<file path="src/rtl/alu_decode.sv">
// Decode/issue stage for RV32I OP and OP-IMM: turns an instruction plus register
// read data into an ALU bundle, buffered through a two-entry skid stage.
module alu_decode #(
  parameter int XLEN  = 32,
  parameter int CNT_W = 16
) (
  input  logic             clk,
  input  logic             rst_n,
  input  logic             in_valid,
  output logic             in_ready,
  input  logic [31:0]      instr,
  output logic [4:0]       rs1_addr,
  output logic [4:0]       rs2_addr,
  input  logic [XLEN-1:0]  rs1_data,
  input  logic [XLEN-1:0]  rs2_data,
  output logic             out_valid,
  input  logic             out_ready,
  output logic [XLEN-1:0]  rs1,
  output logic [XLEN-1:0]  rs2,
  output logic [2:0]       funct3,
  output logic             funct7,
  output logic [4:0]       rd_addr,
  output logic             illegal,
  output logic [CNT_W-1:0] issued_cnt
);

  localparam logic [6:0] OPC_OP    = 7'b0110011;
  localparam logic [6:0] OPC_OPIMM = 7'b0010011;
  localparam logic [6:0] F7_ZERO   = 7'b0000000;
  localparam logic [6:0] F7_ALT    = 7'b0100000;

  typedef enum logic [1:0] {EMPTY, ONE, FULL} state_t;

  typedef struct packed {
    logic            illegal;
    logic [4:0]      rd;
    logic            f7;
    logic [2:0]      f3;
    logic [XLEN-1:0] b;
    logic [XLEN-1:0] a;
  } bundle_t;

  state_t           state_reg, state_next;
  bundle_t          main_reg, main_next;
  bundle_t          skid_reg, skid_next;
  logic [CNT_W-1:0] cnt_reg, cnt_next;
  bundle_t          dec;
  logic [XLEN-1:0]  imm_sext;
  logic             in_fire, out_fire;

  assign rs1_addr = instr[19:15];
  assign rs2_addr = instr[24:20];

  genvar gi;
  generate
    for (gi = 0; gi < XLEN; gi++) begin : g_sext
      if (gi < 12) begin : g_low
        assign imm_sext[gi] = instr[20+gi];
      end else begin : g_high
        assign imm_sext[gi] = instr[31];
      end
    end
  endgenerate

  // Illegal tokens still travel down the pipe, but with every payload field zeroed.
  always_comb begin
    logic legal;
    logic alt;
    logic [XLEN-1:0] opb;
    legal = 1'b0;
    alt   = 1'b0;
    opb   = '0;
    dec   = '0;
    case (instr[6:0])
      OPC_OP: begin
        opb   = rs2_data;
        alt   = instr[30];
        legal = (instr[31:25] == F7_ZERO) ||
                ((instr[31:25] == F7_ALT) &&
                 ((instr[14:12] == 3'b000) || (instr[14:12] == 3'b101)));
      end
      OPC_OPIMM: begin
        opb = imm_sext;
        case (instr[14:12])
          3'b001: begin
            legal = (instr[31:25] == F7_ZERO);
            alt   = 1'b0;
          end
          3'b101: begin
            legal = (instr[31:25] == F7_ZERO) || (instr[31:25] == F7_ALT);
            alt   = instr[30];
          end
          default: begin
            legal = 1'b1;
            alt   = 1'b0;
          end
        endcase
      end
      default: legal = 1'b0;
    endcase
    if (legal) begin
      dec.a  = rs1_data;
      dec.b  = opb;
      dec.f3 = instr[14:12];
      dec.f7 = alt;
      dec.rd = instr[11:7];
    end else begin
      dec.illegal = 1'b1;
    end
  end

  assign in_ready  = (state_reg != FULL);
  assign out_valid = (state_reg != EMPTY);
  assign in_fire   = in_valid & in_ready;
  assign out_fire  = out_valid & out_ready;

  always_ff @(posedge clk or negedge rst_n) begin
    if (!rst_n) begin
      state_reg <= EMPTY;
      main_reg  <= '0;
      skid_reg  <= '0;
      cnt_reg   <= '0;
    end else begin
      state_reg <= state_next;
      main_reg  <= main_next;
      skid_reg  <= skid_next;
      cnt_reg   <= cnt_next;
    end
  end

  // main_reg always holds the oldest entry; skid_reg only fills when main is stalled.
  always_comb begin
    state_next = state_reg;
    main_next  = main_reg;
    skid_next  = skid_reg;
    cnt_next   = cnt_reg + {{(CNT_W-1){1'b0}}, out_fire};
    case (state_reg)
      EMPTY: begin
        if (in_fire) begin
          state_next = ONE;
          main_next  = dec;
        end
      end
      ONE: begin
        if (in_fire && !out_fire) begin
          state_next = FULL;
          skid_next  = dec;
        end else if (out_fire && !in_fire) begin
          state_next = EMPTY;
        end else if (in_fire && out_fire) begin
          main_next = dec;
        end
      end
      FULL: begin
        if (out_fire) begin
          state_next = ONE;
          main_next  = skid_reg;
        end
      end
      default: state_next = EMPTY;
    endcase
  end

  assign rs1        = main_reg.a;
  assign rs2        = main_reg.b;
  assign funct3     = main_reg.f3;
  assign funct7     = main_reg.f7;
  assign rd_addr    = main_reg.rd;
  assign illegal    = main_reg.illegal;
  assign issued_cnt = cnt_reg;

endmodule

</file>
<file path="config.mk">
export PLATFORM = ihp-sg13g2
export DESIGN_NAME = alu_decode
export DESIGN_NICKNAME = d
export VERILOG_FILES = /design/src/rtl/alu_decode.sv
export SDC_FILE = /design/constraint.sdc
export NUM_CORES = 1
export LEC_CHECK = 0
export BUFFER_PORTS_ARGS = -buffer_cell sg13g2_buf_4
export CAP_MARGIN = 20
export CORE_MARGIN = 24
export CORE_UTILIZATION = 50
export CTS_CLUSTER_DIAMETER = 40
export DETAILED_ROUTE_END_ITERATION = 6
export PLACE_DENSITY = 0.78
export SYNTH_ARGS = -nofsm -noshare
export SYNTH_HDL_FRONTEND = slang
export SYNTH_SLANG_ARGS = --single-unit
</file>
<file path="constraint.sdc">
create_clock -name clk -period 1.05 [get_ports clk]
set_input_delay 0.1575 -clock clk [delete_from_list [all_inputs] [get_ports clk]]
set_output_delay 0.1575 -clock clk [all_outputs]
set_load 0.05 [all_outputs]
</file>
# Word-level counts from Yosys, hierarchy flattened
# Cells that the tools add are included.
# totals
register_bits,166
latchBits,0
ramBits,0
mem_bits_ro,0
inputBits,100
out_inout_bits,102
elab_cells,66
n_memories,0
# op_classes
add_sub_neg,1
multipliers,0
n_div,0
magnitude_cmp,0
n_eq_ne,14
shift,0
n_mux,18
bitwise_logic,2
reduce_logical,17
# op_table
cell,count
74-bit two-way mux,5
74-bit one-hot mux with 3 select lines,1
73-bit two-way mux,1
32-bit one-hot mux with 2 select lines,1
16-bit by 1-bit adder with 16-bit output,1
"7-bit by 6-bit == test with 1-bit output, second input constant",2
"2-bit inequality test, second input constant",6
2-bit two-way mux,4
"7-bit by 5-bit == test with 1-bit output, second input constant",1
7-bit logical NOT,1
1-bit one-hot mux with 2 select lines,3
2-bit one-hot mux with 3 select lines,1
6-bit AND reduction,1
1-bit logical AND,4
"3-bit by 1-bit == test with 1-bit output, second input constant",1
"3-bit == test, second input constant",1
3-bit logical NOT,1
1-bit logical OR,3
"3-bit inequality test, second input constant",1
3-bit AND reduction,1
3-bit nonzero test,1
1-bit bitwise AND,2
"2-bit by 1-bit == test with 1-bit output, second input constant",1
"2-bit == test, second input constant",1
5 further kinds,7

# Depth between registers and ports, before layout
# Gate-level depths: netlist of the first run.
# logic_depth
word_depth,10
ltp_mapped,8
ltp_nobuf,4

# Worst setup path before layout of the first run
# OpenSTA, ideal clock, no wires.
# synth_path
kind,register to register
from,register cnt_reg[2] (netlist: issued_cnt[2])
to,register cnt_reg[9] (netlist: issued_cnt[9])
setup_time_ns,0.130
t_arrival_ns,1.038
required_time_ns,0.920
path_slack_ns,-0.118
stages_incl_launch_ff,6
path_buffers,1
synth_period_minus_slack_ns,1.168
cell_sequence,dfrbpq_1 nand4_1 nor4_2 buf_8 nand4_1 xnor2_1
# synth_between
elab_chain_len,1
# synth_lines
item,line_no,text
"start, declared",46,"logic [CNT_W-1:0] cnt_reg, cnt_next;"
"start signal, assigned",127,cnt_reg <= cnt_next;
16-bit by 1-bit adder with 16-bit output,136,"cnt_next = cnt_reg + {{(CNT_W-1){1'b0}}, out_fire};"
via cnt_next[9],46,
# The timed path passes the listed nets, and every way through them passes these cells.
# A chain may end at the register's enable or synchronous reset.

# Final worst setup path of the first run
# layout_path
from,register state_reg[1]
to,output port in_ready
# layout_between
elab_chain_len,1
# layout_lines
item,line_no,text
"start, declared",43,"state_t state_reg, state_next;"
"start signal, assigned",124,state_reg <= state_next;
2-bit inequality test,112,assign in_ready = (state_reg != FULL);
"end, declared",10,"output logic in_ready,"
# No other way between the ends.

==> results.yml, run 1 <==
run_status:
  status: "finished with violations"
  violations: "max-fanout violations, negative setup slack"
floorplan:
  start_util: 0.513
  fp.dieH_um: 226
  die_area_um2: 51200
  nWellTaps: 0
  die_x_um: 226
  ios: 202
  rows: 46
  core_area_um2: 31000
grt:
  grt_start_max_net_pins: 17
  antenna_found_initial: 0
  grt_use_metal4: 0.00290
  grt_pass1_vias: 8713
  grt_busiest_layer: "Metal2"
  metal2_usage: 0.260
  globalRoute.totalOverflow: 0
  grt_pass1_wl_um: 62000
  metal3_usage: 0.165
  grt_usage: 0.104
synthesis:
  seq_area_frac_synth: 0.512
  synthesis.area_um2: 15900
  yosys_warnings: 1
  synth.largest_area_cell: "dfrbpq_1"
  avgSynthCellArea_um2: 17.6
  yosys_register_bits: 166
  synth_ff_type: "dfrbpq_1"
  ys_types: 33
  synthCells: 902
  synth_top_cells_by_area: "dfrbpq_1, o21ai_1, nand3_1"
  synth_top_area_frac: 0.512
  syn_nets: 1002
finish:
  regArea_um2: 8150
  multi_input_area_um2: 6530
  largest_register_ffs: 74
  layout-drive-gt1-share: 0.369
  n_antenna_cell: 0
  nets: 1430
  fillers: 1158
  area_delta_synth_final_pct: 48.4
  fin_util: 0.761
placement:
  place_congestion: 0.573
  port_buffers: 191
  dp_hpwl_um: 30400
sta:
  fin_crit_sh: 1.09
  worst_pin_slew_ps: 346
  fin_crit_ps: 1140
  skew_ps: 6.85
  hold_ws_ps: 38.5
  hold_violations: 0
  setup_violations: 79
  layout_setup_ws_ps: -93.6
  grt_setup_unrepaired: "yes"
  timing.slew.headroom: 0.862
  max_clock_freq_mhz: 874
  drv_fanout: 1
  slew_violations: 0
  tns_ps: -1570
power:
  clkPwrFrac: 0.362
  pwr-share-comb: 0.161
  p_leak_nw: 733
  p_switching_w: 0.00376
  p_int_w: 0.0149
  power_frac_seq: 0.477
  p_sw_frac: 0.202
  p_per_area_nw_per_um2: 790
  vdd_drop_max_mv: 11.0
cts:
  h-tree-depth: 5
  cts_buffer_depth: 3
  cts_buffers: 49
  insertion_delay_ps: 370
  clock-sinks: 166
  cts_tree: "done"
  clk_pin_slew_ps: 30
  cts_root_buffer: "buf_8"
worst_setup_path:
  slowest_stage: "dfrbpq_2"
  cp-start-kind: "flip-flop"
  slowest_delay_ps: 200
  cp_num_buf_inv: 4
  cpLargestDelayFamily: "buffers and inverters"
  crit_chain: "buf_2, nor2b_2, buf_2, inv_4, buf_16"
  cp_common_cell: "buf_2"
  required_ps: 890
  worstSetupPathType: "flip-flop to primary output"
  endpoint_kind: "primary output"
  crit_fanout: 5
  worstPathArrival_ps: 990
drt:
  routedWlPerCell_um: 32.5
  num_vias: 8759
  drt_iter0_drc: 569
  drc: 0
  wl_um: 43400
  via_per_inst: 6.55
  antenna_left: 0
  detail_route.first_pass.iterations: 4
run:
  cap_violations: 0
worst_hold_path:
  worstHoldPathType: "input pin to flip-flop"
-- synthesized netlist by cell type, types with 3 or more instances --
library cell and n:
buf_8 36, xnor2_1 13, o21ai_1 152, nor2b_1 3, nand4_1 6, mux2_1 11
dfrbpq_1 166, a21oi_1 75, buf_2 16, inv_1 8, buf_1 45, and4_1 74
xor2_1 3, nand3_1 149, nand2_1 83, nand2b_1 4, buf_4 13, nor2_1 4
a21o_1 21
-- layout by cell type (no fill, tap or decap) --
cell and count:
nor4_2 2, nand2_2 64, nor3_1 2, or3_1 1, xor2_1 3, a21o_1 21, a22oi_1 2, nand3_1 149
or2_1 1, xnor2_1 13, nand4_1 6, nor2_1 3, mux2_1 11, nand2b_2 1, nor2b_2 4, nor3_2 1
buf_2 56, a21oi_2 18, nor4_1 1, buf_1 116, nor2_2 3, inv_2 1, dfrbpq_2 12, nand2b_1 4
o21ai_1 152, and3_1 2, dfrbpq_1 154, nor2b_1 1, nand2_1 19, buf_8 83, and2_1 1, buf_16 42
inv_4 1, inv_1 13, buf_4 205, a221oi_1 1, dlygate4sd3_1 37, a21oi_1 57, and4_1 74
-- power by group through the flow --
stage	clock, W	sequential (W)	combinational, W
6_report	0.00674	0.00888	0.00300
5_1_grt	0.00705	0.00888	0.00315
4_1_cts	0.00670	0.00887	0.00256
3_5_place_dp	0	0.00894	0.00229
3_3_place_gp	0	0.00893	0.00225
2_1_floorplan	0	0.00918	0.000929
-- path summary, 6_finish.rpt --
check	startpoint	endpoint	slack, ps	depth (start not counted)
worst max-delay path	state_reg[1]	in_ready	-90	5
worst min-delay path	in_valid	state_reg[0]	40	4
worst max register to register	state_reg[0]	rs2[28]	-80	8
worst min register to register	skid_reg[55]	skid_reg[55]	280	2
max in group asynchronous	rst_n	skid_reg[13]	410	4
min in group asynchronous	rst_n	rs2[5]	110	2
-- stage by stage --
stage / area (µm²) / worst slack [ps] / instances / power (W)
global placement: 19800 / -222 / 1205 / 0.0112
finish: 23600 / -93.6 / 1337 / 0.0186
global route: 23600 / -178 / 1337 / 0.0191
CTS: 22400 / -106 / 1322 / 0.0181
detailed placement: 19800 / -240 / 1209 / 0.0112
floorplan: 15900 / -3.23 / 902 / 0.0101
-- worst reg2reg max path: stages, from the launching register on --
cell	delay [ps]
dfrbpq_2	190
buf_8	80
nor2b_2	90
nor2_2	130
buf_2	120
buf_8	80
buf_8	70
nand3_1	90
o21ai_1	130
-- cells by family (layout without fill, tap and decap cells) --
kind of cell,after synthesis,after routing,synth area share
AND/OR/NAND/NOR,339,339,0.214
buffers and inverters,119,554,0.0983
multiplexers,11,11,0.0126
AO/OA/AOI/OAI,251,251,0.149
XOR/XNOR,16,16,0.0146
flip-flops,166,166,0.512
-- routing by layer --
metal / vias to the layer above / wire length, µm
Metal1: 4262 / -
Metal2: 4154 / 22700
Metal3: 341 / 18600
Metal4: 2 / 2150
Metal5: - / 1
-- layout make-up --
class / instances / area share
inverters: 9 / 0.00239
flip-flops and latches: 166 / 0.346
repair buffers: 487 / 0.308
clock inverters: 6 / 0.00139
clock buffers: 52 / 0.0648
multi-input cells: 617 / 0.277
-- timing repair --
item                                    in CTS  in global routing
pin swaps                                   19                 54
endpoints found under the setup margin     146                150
setup buffers                               20                 18
endpoints found under the hold margin       73                  0
hold buffers                                37                  0
resized for setup                           42                148
Power figures use the tool's default switching activity.
==> inputs of run 2 (changes only) <==
MAX_ROUTING_LAYER = Metal4   (was default)
==> run 2 against run 1 <==
  * Critical endpoint is now rs1[11]
  * Clock power hardly changed
  * Largest power group unchanged
  * The flow still finishes with violations (max-fanout violations, negative setup slack)
  * Sequential share of layout area is 0.61 points lower
  * Utilization is 1.4 points higher
==> results.yml, run 2 (synthesized netlist as in run 1, its figures left out) <==
run_status:
  status: "finished with violations"
  violations: "max-fanout violations, negative setup slack"
cts:
  cts_buffers: 49
  clk_pin_slew_ps: 30
  h-tree-depth: 5
  cts_tree: "done"
  clock-sinks: 166
  cts_root_buffer: "buf_8"
  insertion_delay_ps: 370
  cts_buffer_depth: 3
drt:
  via_per_inst: 6.64
  wl_metal3_um: 18900
  antenna_left: 0
  wl_um: 44700
  drc: 0
  routedWlPerCell_um: 33.3
  metal2Wirelength_um: 23300
  metal4_length_um: 2450
  num_vias: 8900
  drt_iter0_drc: 693
  detail_route.first_pass.iterations: 7
worst_setup_path:
  cp-start-kind: "flip-flop"
  endpoint_kind: "flip-flop"
  rr_startpoint: "state_reg[1]"
  worstSetupPathType: "flip-flop to flip-flop"
  worstPathArrival_ps: 1440
  r2r_end: "rs1[11]"
  required_ps: 1290
  ff2ff_setup_slack_ps: -150
  ff2ff_path_depth: 10
  crit_fanout: 7
sta:
  timing.slew.headroom: 0.885
  slew_violations: 0
  max_clock_freq_mhz: 833
  fin_crit_ps: 1200
  hold_ws_ps: 36.8
  skew_ps: 7.71
  fin_crit_sh: 1.14
  drv_fanout: 1
  worst_pin_slew_ps: 288
  hold_violations: 0
  grt_setup_unrepaired: "yes"
  layout_setup_ws_ps: -150
  setup_violations: 130
grt:
  grt_pass1_vias: 8759
  antenna_found_initial: 0
  grt_pass1_wl_um: 62200
  grt_start_max_net_pins: 17
  grt_usage: 0.145
  globalRoute.totalOverflow: 0
finish:
  nets: 1434
  area_delta_synth_final_pct: 51.1
  layout-drive-gt1-share: 0.369
  final_cell_mix: "buf_4, dfrbpq_1, o21ai_1"
  final_cells: 1341
  final_common_cell: "buf_4"
  fillers: 1092
  n_antenna_cell: 0
  largest_register_ffs: 74
  finalInstanceArea_um2: 24000
  fin_util: 0.775
placement:
  dp.cells: 1209
  dp_slack_ps: -240
  place_congestion: 0.718
  post_dp_cell_area_um2: 19800
  port_buffers: 191
  dp_hpwl_um: 30400
worst_hold_path:
  worstHoldPathType: "input pin to flip-flop"
  whs_endpoint: "state_reg[0]"
  hp-start: "in_valid"
  hold_path_depth: 4
power:
  vdd_drop_max_mv: 9.93
  p_leak_nw: 727
  p_per_area_nw_per_um2: 786
floorplan:
  start_util: 0.513
  die_area_um2: 51200
  nWellTaps: 0
  ios: 202
  rows: 46
  fp.dieH_um: 226
  die_x_um: 226
  core_area_um2: 31000
run:
  cap_violations: 0
[run 2: cell types whose count changed in the layout (fill, tap and decap cells not counted), sizes merged]
| cell | previous run | this run |
|---|---|---|
| buf | 502 | 506 |
[run 2: worst max path at each step]
stage	from	end	slack [ps]	cells past startpoint
floorplan	issued_cnt[3]	issued_cnt[14]	-3	5
global placement	instr[13]	rs2[11]	-220	7
detailed placement	instr[13]	rs2[7]	-240	7
CTS	state_reg[1]	out_valid	-110	4
global route	state_reg[1]	rs1[11]	-180	10
finish	state_reg[1]	rs1[11]	-150	10
[run 2: worst max-delay path, stage by stage, from the launching register on]
cell	delay, ps
dfrbpq_2	220
buf_8	90
buf_4	80
nor2b_2	40
a22oi_1	100
buf_2	150
buf_16	110
buf_1	80
buf_1	80
a21oi_2	60
o21ai_1	50
[run 2: power breakdown]
part           switching [W]  internal, W
logic                0.00154      0.00166
registers          0.0000853      0.00880
clock network        0.00219      0.00457
total                0.00381       0.0150
[run 2: routing by layer]
layer,GRT usage,part of all wire
Metal2,0.261,0.52
Metal3,0.164,0.42
Metal4,0.00333,0.055
Metal5,-,0
[run 2: repair_timing]
action,4_1_cts,5_1_grt
setup endpoints to repair,146,147
gates resized for setup,42,167
setup buffers,20,21
pin swaps,19,106
hold buffers,37,0
endpoints found under the hold margin,73,0
[run 2: area by class of cell]
| class | instances | area (µm²) | share of cell area |
|---|---|---|---|
| clock buffers | 52 | 1530 | 0.0636 |
| clock inverters | 6 | 32.7 | 0.00136 |
| inverters | 9 | 56.2 | 0.00234 |
| multi-input cells | 617 | 6550 | 0.273 |
| flip-flops and latches | 166 | 8150 | 0.340 |
| repair buffers | 491 | 7670 | 0.320 |
[run 2: metrics by stage]
stage,total power (W),setup TNS (ps)
5_1_grt,0.0193,-14470
6_report,0.0188,-5590
4_1_cts,0.0181,-382
3_3_place_gp,0.0112,-27860
2_1_floorplan,0.0101,-3.23
3_5_place_dp,0.0112,-29720
==> inputs of run 3 (changes only) <==
SETUP_SLACK_MARGIN = 0.05   (was default)
==> run 3 against run 2 <==
  * The flow still finishes with violations (max-fanout violations, negative setup slack)
  * Fmax increased by 3.8%
  * Flip-flop and latch count unchanged
  * Design area down 0.51%
  * Die area did not move
  * Routed wire length fell by 0.67%
  * Highest routed layer unchanged
==> results.yml, run 3 (synthesized netlist as in run 1, its figures left out) <==
worst_setup_path:
  worstPathArrival_ps: 1400
  cp_num_buf_inv: 3
  rr_startpoint: "state_reg[1]"
  slowest_delay_ps: 200
  cpLargestDelayFamily: "buffers and inverters"
  required_ps: 1290
  ff2ff_setup_slack_ps: -110
  crit_fanout: 5
  slowest_stage: "dfrbpq_2"
  endpoint_kind: "flip-flop"
  cp_common_cell: "buf_1"
  cp-start-kind: "flip-flop"
  crit_chain: "buf_1, o21ai_1, buf_1, buf_2, nor2_2, nand4_1, xnor2_1"
  cp_num_cells: 7
  worstSetupPathType: "flip-flop to flip-flop"
  ff2ff_path_depth: 7
  r2r_end: "issued_cnt[4]"
cts:
  clock-sinks: 166
  cts_buffer_depth: 3
  cts_buffers: 49
  cts_tree: "done"
  insertion_delay_ps: 370
  h-tree-depth: 5
  cts_root_buffer: "buf_8"
  clk_pin_slew_ps: 30
floorplan:
  start_util: 0.513
  ios: 202
  rows: 46
  nWellTaps: 0
  die_area_um2: 51200
  fp.dieH_um: 226
  die_x_um: 226
  core_area_um2: 31000
drt:
  antenna_left: 0
  metal2Wirelength_um: 23100
  metal4_length_um: 2410
  wl_metal3_um: 18900
  via_per_inst: 6.60
  detail_route.first_pass.iterations: 7
  num_vias: 8881
  drc: 0
  drt_iter0_drc: 617
  wl_um: 44400
  routedWlPerCell_um: 33.0
finish:
  layout-drive-gt1-share: 0.390
  largest_register_ffs: 74
  final_common_cell: "buf_4"
  area_delta_synth_final_pct: 50.3
  nets: 1438
  n_antenna_cell: 0
  final_cell_mix: "buf_4, dfrbpq_1, o21ai_1"
run:
  cap_violations: 0
grt:
  grt_start_max_net_pins: 17
  globalRoute.totalOverflow: 0
  grt_pass1_vias: 8969
  grt_pass1_wl_um: 64900
  antenna_found_initial: 0
  grt_usage: 0.151
sta:
  grt_setup_unrepaired: "yes"
  hold_ws_ps: 53.4
  fin_crit_ps: 1160
  timing.slew.headroom: 0.886
  layout_setup_ws_ps: -107
  fin_crit_sh: 1.10
  slew_violations: 0
  setup_violations: 89
  max_clock_freq_mhz: 865
  hold_violations: 0
  worst_pin_slew_ps: 286
  drv_fanout: 1
  skew_ps: 4.89
power:
  p_leak_nw: 726
  power_w: 0.0188
  p_per_area_nw_per_um2: 788
  vdd_drop_max_mv: 10.7
worst_hold_path:
  worstHoldPathType: "input pin to flip-flop"
  hp-start: "instr[14]"
  hold_path_depth: 4
  whs_endpoint: "funct3[2]"
run_status:
  status: "finished with violations"
  violations: "max-fanout violations, negative setup slack"
placement:
  place_congestion: 0.718
  port_buffers: 191
  dp_hpwl_um: 30400
run 3: changes by cell type in the layout (fill, tap and decap cells not counted), sizes merged:
cell | previous run | this run
buf | 506 | 510
run 3: worst reg2reg max path: stages, from the launching register on:
cell and delay [ps]:
dfrbpq_2 200, buf_1 70, o21ai_1 130, buf_1 100
buf_2 90, nor2_2 100, nand4_1 160, xnor2_1 160
run 3: where the power goes:
| group | switching, W | internal, W |
|---|---|---|
| Clock | 0.00219 | 0.00457 |
| Combinational | 0.00157 | 0.00159 |
| Sequential | 0.0000863 | 0.00880 |
| Total | 0.00384 | 0.0150 |
run 3: final cells by class:
class,instances,area [µm²]
fill,1123,7100
timing repair buffer,495,7460
clock inverter,6,32.7
multi-input combinational,617,6640
inverter,9,56.2
sequential,166,8150
clock buffer,52,1530
run 3: worst max path at each step:
stage	slack (ps)	endpoint	start
floorplan	-3	issued_cnt[14]	issued_cnt[3]
global placement	-220	rs2[11]	instr[13]
detailed placement	-240	rs2[7]	instr[13]
CTS	-110	out_valid	state_reg[1]
global route	-200	issued_cnt[4]	state_reg[1]
finish	-110	issued_cnt[4]	state_reg[1]
run 3: metrics by stage:
step	setup TNS (ps)	utilization	std cells	setup WS, ps	cell area (µm²)
floorplan	-3.23	-	902	-3.23	15900
global placement	-27860	0.638	1205	-222	19800
detailed placement	-29720	0.639	1209	-240	19800
CTS	-440	0.754	1337	-106	23300
global route	-14020	0.771	1345	-200	23900
finish	-2730	0.771	1345	-107	23900
run 3: metal layers:
metal	GRT usage	part of all wire
Metal5	-	0
Metal2	0.274	0.52
Metal4	0.00606	0.054
Metal3	0.169	0.43
run 3: timing repair:
action / in CTS / in global routing
gates resized for setup: 151 / 80
pin swaps: 57 / 52
hold endpoints to repair: 73 / 0
endpoints found under the setup margin: 160 / 169
setup buffers: 35 / 12
hold buffers: 37 / 0
